## src/rtl/snax_csr_manager.sv

```systemverilog
// snax_csr_manager: CSR front end that stages accelerator config, launches runs and counts run cycles.
// Reads are answered through a single-entry registered response buffer.
module snax_csr_manager #(
    parameter int NumRwCsr = 8,
    parameter int NumRoCsr = 2
) (
    input  logic                     clk_i,
    input  logic                     rst_ni,
    input  logic [31:0]              csr_req_data_i,
    input  logic [31:0]              csr_req_addr_i,
    input  logic                     csr_req_write_i,
    input  logic                     csr_req_valid_i,
    output logic                     csr_req_ready_o,
    output logic [31:0]              csr_rsp_data_o,
    output logic                     csr_rsp_valid_o,
    input  logic                     csr_rsp_ready_i,
    output logic [32*NumRwCsr-1:0]   acc_cfg_o,
    output logic                     acc_cfg_valid_o,
    input  logic                     acc_cfg_ready_i,
    input  logic                     acc_done_i,
    input  logic [32*NumRoCsr-1:0]   acc_status_i,
    output logic                     busy_o
);
    localparam int N = NumRwCsr + NumRoCsr;

    typedef enum logic [1:0] {IDLE, LAUNCH, BUSY} state_t;

    state_t                   r_state, w_next;
    logic [32*NumRwCsr-1:0]   r_stage, r_cfg;
    logic [31:0]              r_perf, r_rsp_data, w_rdata;
    logic                     r_rsp_valid, w_ctrl, w_start, w_stall, w_fire, w_launch;

    assign w_ctrl          = csr_req_addr_i == 32'(N);
    assign w_start         = csr_req_write_i & w_ctrl & csr_req_data_i[0];
    // a start request arriving mid-run is held on the bus until the block is idle again
    assign w_stall         = w_start & (r_state != IDLE);
    assign csr_req_ready_o = (~r_rsp_valid | csr_rsp_ready_i) & ~w_stall;
    assign w_fire          = csr_req_valid_i & csr_req_ready_o;
    assign w_launch        = w_fire & w_start;

    always_comb begin
        w_rdata = '0;
        for (int i = 0; i < NumRwCsr; i++)
            if (csr_req_addr_i == 32'(i)) w_rdata = r_stage[32*i +: 32];
        for (int i = 0; i < NumRoCsr; i++)
            if (csr_req_addr_i == 32'(NumRwCsr + i)) w_rdata = acc_status_i[32*i +: 32];
        if (w_ctrl) w_rdata = {30'b0, r_state == BUSY, r_state == LAUNCH};
        if (csr_req_addr_i == 32'(N + 1)) w_rdata = r_perf;
    end

    always_comb begin
        w_next = r_state;
        w_next = (r_state == IDLE && w_launch)          ? LAUNCH :
                 (r_state == LAUNCH && acc_cfg_ready_i) ? BUSY   :
                 (r_state == BUSY && acc_done_i)        ? IDLE   : r_state;
    end

    always_ff @(posedge clk_i or negedge rst_ni) begin
        if (!rst_ni) r_state <= IDLE;
        else         r_state <= w_next;
    end

    always_ff @(posedge clk_i or negedge rst_ni) begin
        if (!rst_ni) begin
            r_stage <= '0;
            r_cfg   <= '0;
            r_perf  <= '0;
        end else begin
            for (int i = 0; i < NumRwCsr; i++)
                if (w_fire && csr_req_write_i && csr_req_addr_i == 32'(i))
                    r_stage[32*i +: 32] <= csr_req_data_i;
            if (w_launch) begin
                r_cfg  <= r_stage;
                r_perf <= '0;
            end else if (r_state != IDLE && r_perf != '1) begin
                r_perf <= r_perf + 32'd1;
            end
        end
    end

    always_ff @(posedge clk_i or negedge rst_ni) begin
        if (!rst_ni) begin
            r_rsp_valid <= 1'b0;
            r_rsp_data  <= '0;
        end else if (w_fire && !csr_req_write_i) begin
            r_rsp_valid <= 1'b1;
            r_rsp_data  <= w_rdata;
        end else if (csr_rsp_ready_i) begin
            r_rsp_valid <= 1'b0;
        end
    end

    assign csr_rsp_valid_o = r_rsp_valid;
    assign csr_rsp_data_o  = r_rsp_data;
    assign acc_cfg_o       = r_cfg;
    assign acc_cfg_valid_o = r_state == LAUNCH;
    assign busy_o          = r_state != IDLE;
endmodule

```

## config.mk

```make
export PLATFORM = ihp-sg13g2
export DESIGN_NAME = snax_csr_manager
export DESIGN_NICKNAME = d
export VERILOG_FILES = /design/src/rtl/snax_csr_manager.sv
export SDC_FILE = /design/constraint.sdc
export NUM_CORES = 1
export LEC_CHECK = 0
export BUFFER_PORTS_ARGS = -buffer_cell sg13g2_buf_4
export CAP_MARGIN = 30
export CORE_MARGIN = 20
export CORE_UTILIZATION = 35
export DETAILED_ROUTE_END_ITERATION = 8
export HOLD_SLACK_MARGIN = 0.15
export PLACE_DENSITY = 0.64
export SETUP_SLACK_MARGIN = 0.4
export SYNTH_ARGS = -nofsm -noshare
export SYNTH_HDL_FRONTEND = slang
export SYNTH_SLANG_ARGS = --single-unit
```

## constraint.sdc

```tcl
create_clock -name clk_i -period 2.5 [get_ports clk_i]
set_input_delay 0.75 -clock clk_i [delete_from_list [all_inputs] [get_ports clk_i]]
set_output_delay 0.75 -clock clk_i [all_outputs]
set_load 0.01 [all_outputs]
```

After elaboration in Yosys (flattened, before gate mapping). Cells that the tools add are included.

Register bits: 579. Input bits: 135. Output and inout port bits: 292. Word-level logic and storage cells: 77.

Add/subtract/negate cells: 1. Equal/unequal tests: 14. Multiplexer cells: 19. Bitwise gates (word level): 9. Reductions and logical operators: 21.

Operators by type and width (number): $mux W32 (14); $eq A32 B3 Y1 const B (4); $eq A32 B4 Y1 const B (4); $eq A32 B2 Y1 const B (2); $add A32 B1 Y32 const B (1); $eq A32 B1 Y1 const B (1); $logic_not A32 Y1 (1); $ne A32 B32 Y1 const B (1); $logic_and A1 B1 Y1 (14); $and A1 B1 Y1 (6); $mux W2 (3); $reduce_bool A2 Y1 (3); $reduce_bool A3 Y1 (1); $eq A2 B1 Y1 const B (1); $eq A2 B2 Y1 const B (1); $logic_not A2 Y1 (1); $mux W1 (2); $not A1 Y1 (2); $logic_not A1 Y1 (1); $or A1 B1 Y1 (1).

Logic depth before layout (Yosys ltp). Gate-level depths: netlist of run 1.

Word-level depth: 13. Gate-level depth with buffers: 11. Mapped depth without buffers: 6.

Worst setup path before layout of run 1. No wires, ideal clock.

Path kind: input port to output port. Start point: input csr_req_addr_i[17]. End point: output csr_req_ready_o. Data arrival time: 1.595 ns. Data required time: 1.750 ns. Slack: 0.155 ns. Stages on the path: 7. Buffers on the path: 1. Cells stage by stage: nor4_1 nand4_1 buf_4 nor3_1 nand2b_1 or2_1 and2_1.

Cells in the longest elaborated chain, start to end: 6.

RTL lines: start: declaration (RTL line 10) `input logic [31:0] csr_req_addr_i,`; $eq A32 B4 Y1 (RTL line 33) `assign w_ctrl = csr_req_addr_i == 32'(N);`; $and A1 B1 Y1 (2 in series) (RTL line 34) `assign w_start = csr_req_write_i & w_ctrl & csr_req_data_i[0];`; $and A1 B1 Y1 (RTL line 36) `assign w_stall = w_start & (r_state != IDLE);`; $not A1 Y1 (RTL line 37) `assign csr_req_ready_o = (~r_rsp_valid | csr_rsp_ready_i) & ~w_stall;`; $and A1 B1 Y1 (RTL line 37); end: declaration (RTL line 13) `output logic csr_req_ready_o,`.

Every way passes these cells.

Worst setup path in the final report of run 1.
Start point: input csr_req_addr_i[16]. End point: register r_rsp_data[5], in the netlist csr_rsp_data_o[5].

Cells in the longest elaborated chain, start to end: 13. Elaborated cells between the ends (all ways): 31. Classes of those cells: eq/ne: 11; mux: 12; bitwise: 6; reduce/logical: 2.

RTL lines: $logic_not A32 Y1 (RTL line 44) `if (csr_req_addr_i == 32'(i)) w_rdata = r_stage[32*i +: 32];`; $mux W32 (8 in series) (RTL line 44); $mux W32 (2 in series) (RTL line 46) `if (csr_req_addr_i == 32'(NumRwCsr + i)) w_rdata = acc_status_i[32*i +: 32];`; $mux W32 (RTL line 47) `if (w_ctrl) w_rdata = {30'b0, r_state == BUSY, r_state == LAUNCH};`; $mux W32 (RTL line 48) `if (csr_req_addr_i == 32'(N + 1)) w_rdata = r_perf;`; end signal: assignment (RTL line 87) `r_rsp_data <= w_rdata;`; end: declaration (RTL line 30) `logic [31:0] r_perf, r_rsp_data, w_rdata;`.

Several ways; a longest one is shown, not always the timed one. A chain may end at the register's enable or synchronous reset.

==> results of run 1 <==
-- cells in the mapped netlist, drive strengths merged (6+ instances only) --
library cell  number
a21o              15
a21oi             39
a22oi            191
and2              36
and3              19
and4              36
buf              199
dfrbpq           579
inv               43
mux2             514
nand2             24
nand2b             8
nand3             16
nand4             11
nor2              29
nor2b              9
nor3              26
nor4              16
o21ai             14
xnor2             11
xor2               6
-- routing by layer --
metal | track usage (%) | vias up
Metal3 | 16.59 | 445
Metal2 | 21.79 | 8521
Metal5 | 0 | -
Metal4 | 0.6359 | 6
Metal1 | - | 8691
-- area by class of cell --
cell class,instances,area share [%]
flip-flops and latches,579,45.67
clock buffers,98,7.158
inverters,43,0.3886
multi-input cells,1029,24.15
repair buffers,856,22.63
-- repair_timing --
item | CTS | global route
setup endpoints to repair | 560 | 533
gates cloned | 0 | 0
pin swaps | 32 | 70
setup buffers | 41 | 40
resized for setup | 118 | 147
-- final timing paths --
path	to	slack, ps	from
max	csr_rsp_data_o[5]	-490	csr_req_addr_i[16]
max in group asynchronous	r_stage[131]	1010	rst_ni
min reg2reg	csr_rsp_data_o[10]	310	csr_rsp_data_o[10]
min in group asynchronous	acc_cfg_o[247]	880	rst_ni
max reg2reg	r_perf[17]	540	r_perf[0]
min	csr_rsp_data_o[10]	310	csr_rsp_data_o[10]
-- logic make-up after synthesis --
kind of cell / Yosys count
xor+xnor: 17
flops: 579
simple gates: 237
buf+inv: 242
mux: 514
compound gates: 261
-- stage by stage --
step | total power [W] | cells
5_1_grt | 0.02233 | 2605
2_1_floorplan | 0.01295 | 1850
6_report | 0.02187 | 2605
3_3_place_gp | 0.01338 | 2426
4_1_cts | 0.02190 | 2565
3_5_place_dp | 0.01340 | 2426
-- worst min-delay path, cell delays in order, from the launching register on --
cell	delay, ps
dfrbpq_1	180
inv_1	40
a22oi_1	50
-- state kept, by name, indices dropped and copies added, names as in the netlist --
signal	cells
acc_cfg_o	256
csr_rsp_data_o	32
csr_rsp_valid_o	1
r_perf	32
r_stage	256
r_state	2
-- power groups by stage --
stage / sequential [W] / combinational (W) / clock, W
floorplan: 0.0128 / 0.000180 / 0
global placement: 0.0128 / 0.000590 / 0
detailed placement: 0.0128 / 0.000603 / 0
CTS: 0.0127 / 0.000613 / 0.00859
global route: 0.0127 / 0.000667 / 0.00897
finish: 0.0127 / 0.000617 / 0.00855
==> metrics.txt, run 1 <==
status=finished, violations left; failing checks=max-fanout violations, negative setup slack; GPL Wtd Cong=0.5811; Net Sw Frac=14.99%; final worst slack=-489.4 ps; clock share of power=39.1%; Final Cell Area=0.06211 mm^2; Die H=402.4 um; NetSw=0.003277 W; DR DRC count=0; Skew-Pair Late Insertion Delay=390 ps; Metal3 WL=57.94 mm; most common cell after layout, fill and taps aside=dfrbpq_1; RSZ-0062 raised after global routing=true; combinational power share=2.8%; initial antenna violation count=0; Compound-Gate Fraction of Synth Area=6.045%; fmax=334.5 MHz; Mapped Nets=1985; core area=0.1300 mm^2; Worst EP arrival=3200 ps; Critical Path End Type=flip-flop; crit share post-route=119.6%; largest cells by area after synthesis=dfrbpq_1, mux2_1, a22oi_1; clk buf depth=3; Nets=approximately 2700; mapped cell area=between 0.04 and 0.05 mm^2; R2R depth=7; total routed wirelength=122.6 mm; Die Width=~400 um; PwrDens=352.1 mW/mm^2; crit-path most repeated cell=buf_1; most frequent cells in the layout=dfrbpq_1, mux2_1, buf_4, a22oi_1, buf_1; Simple-Gate Fraction of Synth Area=around 5.4%; initial core utilization=35.36%; post-synthesis sequential area ratio=61.73%; Tightest Pin Transition=507.5 ps; CP peak stage delay=220 ps; max_cap viols=0; CTS hold repair buffers=0; vias=17663; routed wl Metal4=3.686 mm; Synth area leader=dfrbpq_1; startpoint types=input port; top sig layer=Metal5; Req. time, crit path=2710 ps; FP Rows=95; Pint=0.01858 W; antenna cells=0; total iterations of the first detailed-routing run=4; via count of the first global-routing pass=19243; Reg clk slew, reported paths=roughly 20 ps; fillcell total=6958; Setup TNS Final=-13600 ps; clock skew=approximately 64 ps; post-DR wirelength/cell=47.07 um; initial detailed-routing violation count=906; Most used DFF post-synth=dfrbpq_1; IO Count=427; pins over their fanout limit=1; Root Buffer=buf_16; Seq cells post-synth=~580; CTS H-tree depth=4; post-layout util=47.79%; global-route wire length before repair=172.3 mm; Placed Area=0.05444 mm^2; CP Max Fanout=8; final hold slack=310.7 ps; share of the synthesized area in the top cell type=61.73%; worst hold path depth=2; post-place setup slack=-423.2 ps; GRT Overall Usage=9.629%; Slew Limit Fails=0; Clock Sink Count=579; Warnings, synthesis=1; Tmin final=roughly 3000 ps; register area=0.02836 mm^2; Syn Inst Count=1850; area of the multi-input gates=0.01500 mm^2; Crit path depth=30; Vias/cell=6.780; Final setup viols=33; largest family of logic cells by synthesized area=multiplexers; Inserted Clock Buffers=90; delay-heaviest family, CP=buffers and inverters; Seq pwr share=between 50% and 60%; XOR/XNOR share of the synthesized area=less than 1%; Overflow after GRT=0; TAP cells=0; Slew HR=79.76%; leakage=4891 nW; hpwl dp=94.71 mm; layout cell share with drive strength beyond 1=31.75%; post-synthesis mux area share=20.30%; Hold Violations, Final=0; CTS tree=built; largest net degree at the start of global routing=17; Area Overhead vs Synth=35.14%; slowest cell on the critical path=and4_2; area of the die=~0.16 mm^2; Worst Path Buf+Inv=24; syn avg cell area=24.84 um^2; HP Class=flip-flop to flip-flop; DRT Metal2 WL=60.94 mm; antenna viol nets, final=0; CP Class=input port to flip-flop; Synth cell types=35; Max IR drop VDD=0.008061 V; I/O Buffers=around 430
Power figures use the tool's default switching activity.
==> inputs of run 2 (changes only) <==
--- a/config.mk
+++ b/config.mk
@@ -7,11 +7,13 @@
 export LEC_CHECK = 0
 export BUFFER_PORTS_ARGS = -buffer_cell sg13g2_buf_4
 export CAP_MARGIN = 30
+export CELL_PAD_IN_SITES_DETAIL_PLACEMENT = 0
+export CELL_PAD_IN_SITES_GLOBAL_PLACEMENT = 2
 export CORE_MARGIN = 20
-export CORE_UTILIZATION = 35
+export CORE_UTILIZATION = 40
 export DETAILED_ROUTE_END_ITERATION = 8
 export HOLD_SLACK_MARGIN = 0.15
-export PLACE_DENSITY = 0.64
+export PLACE_DENSITY = 0.88
 export SETUP_SLACK_MARGIN = 0.4
 export SYNTH_ARGS = -nofsm -noshare
 export SYNTH_HDL_FRONTEND = slang
==> run 2 against run 1 <==
  * The flow still finishes with violations (max-fanout violations, negative setup slack)
  * Design area fell by 6.4%
  * Die area decreased by 11%
  * Count of clock-buffer cells in the layout unchanged
  * Sequential power about the same
==> metrics.txt, run 2 (synthesized netlist as in run 1, its figures left out) <==
PwrDens=375.1 mW/mm^2 (was 352.1 mW/mm^2); Req. time, crit path=1750 ps (was 2710 ps); IO Count=427 (unchanged); CTS tree=built (unchanged); FF-to-FF Start=r_perf[0] (unchanged); Root Buffer=buf_16 (unchanged); crit-path most repeated cell=buf_4 (was buf_1); pins over their fanout limit=1 (unchanged); Die Width=379.0 um (was 402.4 um); Slew Limit Fails=0 (unchanged); worst hold path depth=2 (unchanged); min-delay src=csr_rsp_data_o[21] (was csr_rsp_data_o[10]); GPL Wtd Cong=0.5628 (was 0.5811); initial core utilization=40.83% (was 35.36%); max_cap viols=0 (unchanged); Inserted Clock Buffers=90 (unchanged); startpoint types=input port (unchanged); Placed Area=0.05347 mm^2 (was 0.05444 mm^2); hpwl dp=88.87 mm (was 94.71 mm); Skew-Pair Late Insertion Delay=350 ps (was 390 ps); Die H=379.0 um (was 402.4 um); TAP cells=0 (unchanged); reg2reg end=r_perf[17] (unchanged); GRT Overall Usage=10.07% (was 9.629%); Crit path depth=9 (was 30); post-DR wirelength/cell=45.37 um (was 47.07 um); initial detailed-routing violation count=920 (was 906); via count of the first global-routing pass=18728 (was 19243); DR DRC count=0 (unchanged); FF-to-FF setup slack=650 ps (was 540 ps); CP Class=input port to output port (was input port to flip-flop); most common cell after layout, fill and taps aside=dfrbpq_1 (unchanged); worst hold path endpoint=csr_rsp_data_o[21] (was csr_rsp_data_o[10]); core area=0.1126 mm^2 (was 0.1300 mm^2); Power, Total=0.02180 W (was 0.02187 W); vias=17147 (was 17663); failing checks=max-fanout violations, negative setup slack (unchanged); Critical Path End Type=output port (was flip-flop); Reg clk slew, reported paths=20 ps (about the same); total routed wirelength=113.0 mm (was 122.6 mm); Tightest Pin Transition=538.2 ps (was 507.5 ps); CTS H-tree depth=4 (unchanged); fmax=395.1 MHz (was 334.5 MHz); most frequent cells in the layout=dfrbpq_1, mux2_1, buf_4, a22oi_1, buf_1 (unchanged); worst path cell trace=buf_4 > nor4_2 > nand4_1 > buf_2 > nor3_2 > nand2b_1 > or2_1 > and2_1 > buf_4; RSZ-0062 raised after global routing=true (unchanged); Nets=2620 (was 2734); Clock Sink Count=579 (unchanged); Slew HR=78.53% (was 79.76%); leakage=3951 nW (was 4891 nW); I/O Buffers=426 (unchanged); HP Class=flip-flop to flip-flop (unchanged); clock skew=19.07 ps (was 63.93 ps); Vias/cell=6.884 (was 6.780); CP peak stage delay=190 ps (was 220 ps); Tmin final=2531 ps (was 2989 ps); slowest cell on the critical path=nand4_1 (was and4_2); antenna cells=0 (unchanged); Max IR drop VDD=0.004577 V (was 0.008061 V); antenna viol nets, final=0 (unchanged); Hold Violations, Final=0 (unchanged); CP Max Fanout=2 (was 8); clk buf depth=3 (unchanged); R2R depth=7 (unchanged); Area Overhead vs Synth=26.50% (was 35.14%); layout cell share with drive strength beyond 1=28.06% (was 31.75%); largest net degree at the start of global routing=17 (unchanged); status=finished, violations left (unchanged); Final Cell Area=0.05813 mm^2 (was 0.06211 mm^2); Worst EP arrival=1780 ps (was 3200 ps); final worst slack=-30.85 ps (was -489.4 ps); CTS hold repair buffers=0 (unchanged); initial antenna violation count=0 (unchanged); Final setup viols=1 (was 33); global-route wire length before repair=161.7 mm (was 172.3 mm); Worst Path Buf+Inv=3 (was 24); Overflow after GRT=0 (unchanged); delay-heaviest family, CP=simple AND/OR/NAND/NOR gates (was buffers and inverters); total iterations of the first detailed-routing run=4 (unchanged); area of the die=0.1436 mm^2 (was 0.1619 mm^2); crit share post-route=101.2% (was 119.6%); FP Rows=88 (was 95)
-- run 2: cell count changes in the layout (fill, tap and decap cells not counted), sizes merged --
cell | before | now
buf | 954 | 840
-- run 2: stage by stage --
step | setup slack (ps) | hold WS [ps] | utilization (%) | instances | TNS (ps)
global route | -132.2 | 268.3 | 51.64 | 2491 | -132.2
floorplan | 250.3 | 291.1 | - | 1850 | 0
detailed placement | -209.8 | 302.8 | 47.50 | 2388 | -6811
finish | -30.85 | 311.0 | 51.64 | 2491 | -30.85
CTS | -58.85 | 303.9 | 51.52 | 2488 | -58.85
global placement | -32.42 | 294.2 | 47.49 | 2387 | -32.42
-- run 2: power breakdown --
| group | switching, W | internal (W) |
|---|---|---|
| clock | 0.00283 | 0.00569 |
| sequential | 0.0000732 | 0.0126 |
| combinational | 0.000328 | 0.000268 |
| total | 0.00323 | 0.0186 |
-- run 2: how the worst max path moves through the flow --
stage                                  start              end  slack, ps
final                     csr_req_addr_i[29]  csr_req_ready_o        -30
after global routing      csr_req_addr_i[27]  csr_req_ready_o       -130
after CTS                 csr_req_addr_i[17]  csr_req_ready_o        -60
after detailed placement  csr_req_addr_i[31]   acc_cfg_o[117]       -210
after global placement    csr_req_addr_i[27]  csr_req_ready_o        -30
after floorplan            csr_req_addr_i[6]  csr_req_ready_o        250
-- run 2: worst min-delay path, cell delays in order (launching register included) --
cell and delay, ps:
dfrbpq_1 180, inv_1 40, a22oi_1 50
-- run 2: layer usage --
layer   track usage [%]  wire, um  vias up
Metal2            24.09     59070     8441
Metal5                0         5        -
Metal1                -         -     8430
Metal3            16.83     52300      272
Metal4          0.05864      1653        4
-- run 2: cell type report --
cell class                      instances  area [um^2]
Fill cell                            5736        54430
Sequential cell                       579        28360
Multi-Input combinational cell       1029        14920
Timing Repair Buffer                  742        10160
Clock buffer                           98         4445
Inverter                               43        241.3
-- run 2: repair_timing --
| item | in CTS | in global routing |
|---|---|---|
| endpoints found under the setup margin | 78 | 348 |
| setup buffers | 2 | 3 |
| resized for setup | 15 | 18 |
| pin swaps | 1 | 4 |
==> inputs of run 3 (changes only) <==
--- a/config.mk
+++ b/config.mk
@@ -15,6 +15,7 @@
 export HOLD_SLACK_MARGIN = 0.15
 export PLACE_DENSITY = 0.88
 export SETUP_SLACK_MARGIN = 0.4
+export SKIP_LAST_GASP = 1
 export SYNTH_ARGS = -nofsm -noshare
 export SYNTH_HDL_FRONTEND = slang
 export SYNTH_SLANG_ARGS = --single-unit
==> constraint.sdc (replaced) <==
create_clock -name clk_i -period 2.5 [get_ports clk_i]
set_input_delay 0.75 -clock clk_i [delete_from_list [all_inputs] [get_ports clk_i]]
set_output_delay 0.75 -clock clk_i [all_outputs]
set_load 0.05 [all_outputs]
==> run 3 against run 2 <==
  * The flow still finishes with violations (max-fanout violations, negative setup slack)
  * Design area down 0.42%
  * Count of clock-buffer cells in the layout unchanged
  * Wire length up 0.96%
  * Non-clock buffer count up 7
  * Final cell count up 0.28%
  * Die area unchanged
  * Combinational power up 20%
  * Setup slack worse by 110 ps
  * Global-route usage up 0.13 points
  * Worst hold slack worse by 16 ps
  * Register-to-register slack better by 50 ps
  * Largest cell class unchanged
==> metrics.txt, run 3 (synthesized netlist as in run 1, its figures left out) <==
fillcell total=5738 (was 5736); Metal3 Use GR=16.99% (was 16.83%); area of the multi-input gates=0.01490 mm^2 (was 0.01492 mm^2); CTS hold repair buffers=0 (unchanged); CTS H-tree depth=4 (unchanged); global-route wire length before repair=163.3 mm (was 161.7 mm); crit share post-route=105.6% (was 101.2%); final worst slack=-139.6 ps (was -30.85 ps); register area=0.02836 mm^2 (unchanged); total routed wirelength=114.1 mm (was 113.0 mm); startpoint types=input port (unchanged); grt Metal4 use=0.2522% (was 0.05864%); post-place setup slack=-311.9 ps (was -209.8 ps); Worst EP arrival=1890 ps (was 1780 ps); Setup TNS Final=-139.6 ps (was -30.85 ps); Req. time, crit path=1750 ps (about the same); RSZ-0062 raised after global routing=true (unchanged); Root Buffer=buf_16 (unchanged); worst hold path depth=1 (was 2); pins over their fanout limit=1 (unchanged); Slew HR=86.05% (was 78.53%); Tightest Pin Transition=349.7 ps (was 538.2 ps); hpwl dp=89.59 mm (was 88.87 mm); initial core utilization=40.83% (unchanged); via count of the first global-routing pass=18652 (was 18728); Max IR drop VDD=0.006383 V (was 0.004577 V); Slew Limit Fails=0 (unchanged); total iterations of the first detailed-routing run=5 (was 4); vias=17330 (was 17147); Final setup viols=1 (unchanged); Inserted Clock Buffers=90 (unchanged); Clock Sink Count=579 (unchanged); initial antenna violation count=0 (unchanged); CP Max Fanout=2 (unchanged); TAP cells=0 (unchanged); I/O Buffers=426 (unchanged); FF-to-FF setup slack=700 ps (was 650 ps); clk buf depth=3 (unchanged); Metal2 Usage GRT=24.26% (was 24.09%); FF-to-FF Start=r_perf[0] (unchanged); antenna viol nets, final=0 (unchanged); CP Class=input port to output port (unchanged); Critical Path End Type=output port (unchanged); Area Overhead vs Synth=25.97% (was 26.50%); HP Class=flip-flop to flip-flop (unchanged); GRT Overall Usage=10.20% (was 10.07%); layout cell share with drive strength beyond 1=28.06% (about the same); largest net degree at the start of global routing=17 (unchanged); core area=0.1126 mm^2 (unchanged); CTS tree=built (unchanged); FP Rows=88 (unchanged); fmax=378.8 MHz (was 395.1 MHz); worst hold path endpoint=acc_cfg_o[86] (was csr_rsp_data_o[21]); IO Count=427 (unchanged); max_cap viols=0 (unchanged); Die H=379.0 um (unchanged); Reg clk slew, reported paths=30 ps (was 20 ps); initial detailed-routing violation count=890 (was 920); Skew-Pair Late Insertion Delay=360 ps (was 350 ps); leakage=3957 nW (was 3951 nW); status=finished, violations left (unchanged); DR DRC count=0 (unchanged); area of the die=0.1436 mm^2 (unchanged); Die Width=379.0 um (unchanged); GRT busiest layer=Metal2 (unchanged); Nets=2627 (was 2620); antenna cells=0 (unchanged); min-delay src=r_stage[86] (was csr_rsp_data_o[21]); GPL Wtd Cong=0.5646 (was 0.5628); clock skew=41.00 ps (was 19.07 ps); reg2reg end=r_perf[6] (was r_perf[17]); most frequent cells in the layout=dfrbpq_1, mux2_1, buf_4, a22oi_1, buf_1 (unchanged); post-DR wirelength/cell=45.68 um (was 45.37 um); Vias/cell=6.938 (was 6.884); Overflow after GRT=0 (unchanged); Hold Violations, Final=0 (unchanged); R2R depth=7 (unchanged); failing checks=max-fanout violations, negative setup slack (unchanged); Tmin final=2640 ps (was 2531 ps); most common cell after layout, fill and taps aside=dfrbpq_1 (unchanged); PwrDens=379.0 mW/mm^2 (was 375.1 mW/mm^2)
## run 3: cell types whose count changed in the layout (fill, tap and decap cells not counted), sizes merged
cell | previous run | this run
buf | 840 | 847
## run 3: layer usage
| layer | routed length (um) | share of wire, % |
|---|---|---|
| Metal2 | 57880 | 51 |
| Metal3 | 53060 | 47 |
| Metal4 | 3129 | 2.7 |
| Metal5 | 37 | 0.032 |
## run 3: critical path, stage by stage
cell      delay [ps]
buf_4             60
nor4_2           170
nand4_1          150
buf_4            110
nor3_2           170
nand2b_1         120
or2_1            150
and2_2           110
buf_8             90
## run 3: power by group
group | total [W] | switching, W | internal, W
Sequential | 0.0127 | 0.0000743 | 0.0126
Combinational | 0.000716 | 0.000443 | 0.000272
Clock | 0.00853 | 0.00284 | 0.00569
Total | 0.0219 | 0.00336 | 0.0186
## run 3: repair_timing
item                       CTS  global route
pin swaps                    1             6
setup endpoints to repair  126            61
gates resized for setup      7             5
setup buffers                1             2
## run 3: area by class of cell
cell class	count	area share, %
sequential	579	49.00
multi-input combinational	1029	25.74
timing repair buffer	749	17.17
clock buffer	98	7.679
inverter	43	0.4168
## run 3: per-stage QoR
stage | utilization (%) | hold slack (ps) | total power, W | cell area [um^2] | instances
floorplan | - | 291.1 | 0.01306 | 46020 | 1850
global placement | 47.38 | 305.1 | 0.01349 | 53330 | 2395
detailed placement | 47.39 | 307.2 | 0.01351 | 53350 | 2397
CTS | 51.37 | 320.1 | 0.02196 | 57820 | 2496
global route | 51.43 | 221.7 | 0.02238 | 57890 | 2498
finish | 51.43 | 294.9 | 0.02194 | 57890 | 2498
## run 3: worst max path at each step
stage,startpoint,end,depth (start not counted)
floorplan,csr_req_addr_i[6],csr_req_ready_o,7
global placement,csr_req_addr_i[31],csr_req_ready_o,9
detailed placement,csr_req_addr_i[27],acc_cfg_o[229],11
CTS,csr_req_addr_i[27],csr_req_ready_o,9
global route,csr_req_addr_i[25],csr_req_ready_o,9
finish,csr_req_addr_i[16],csr_req_ready_o,9
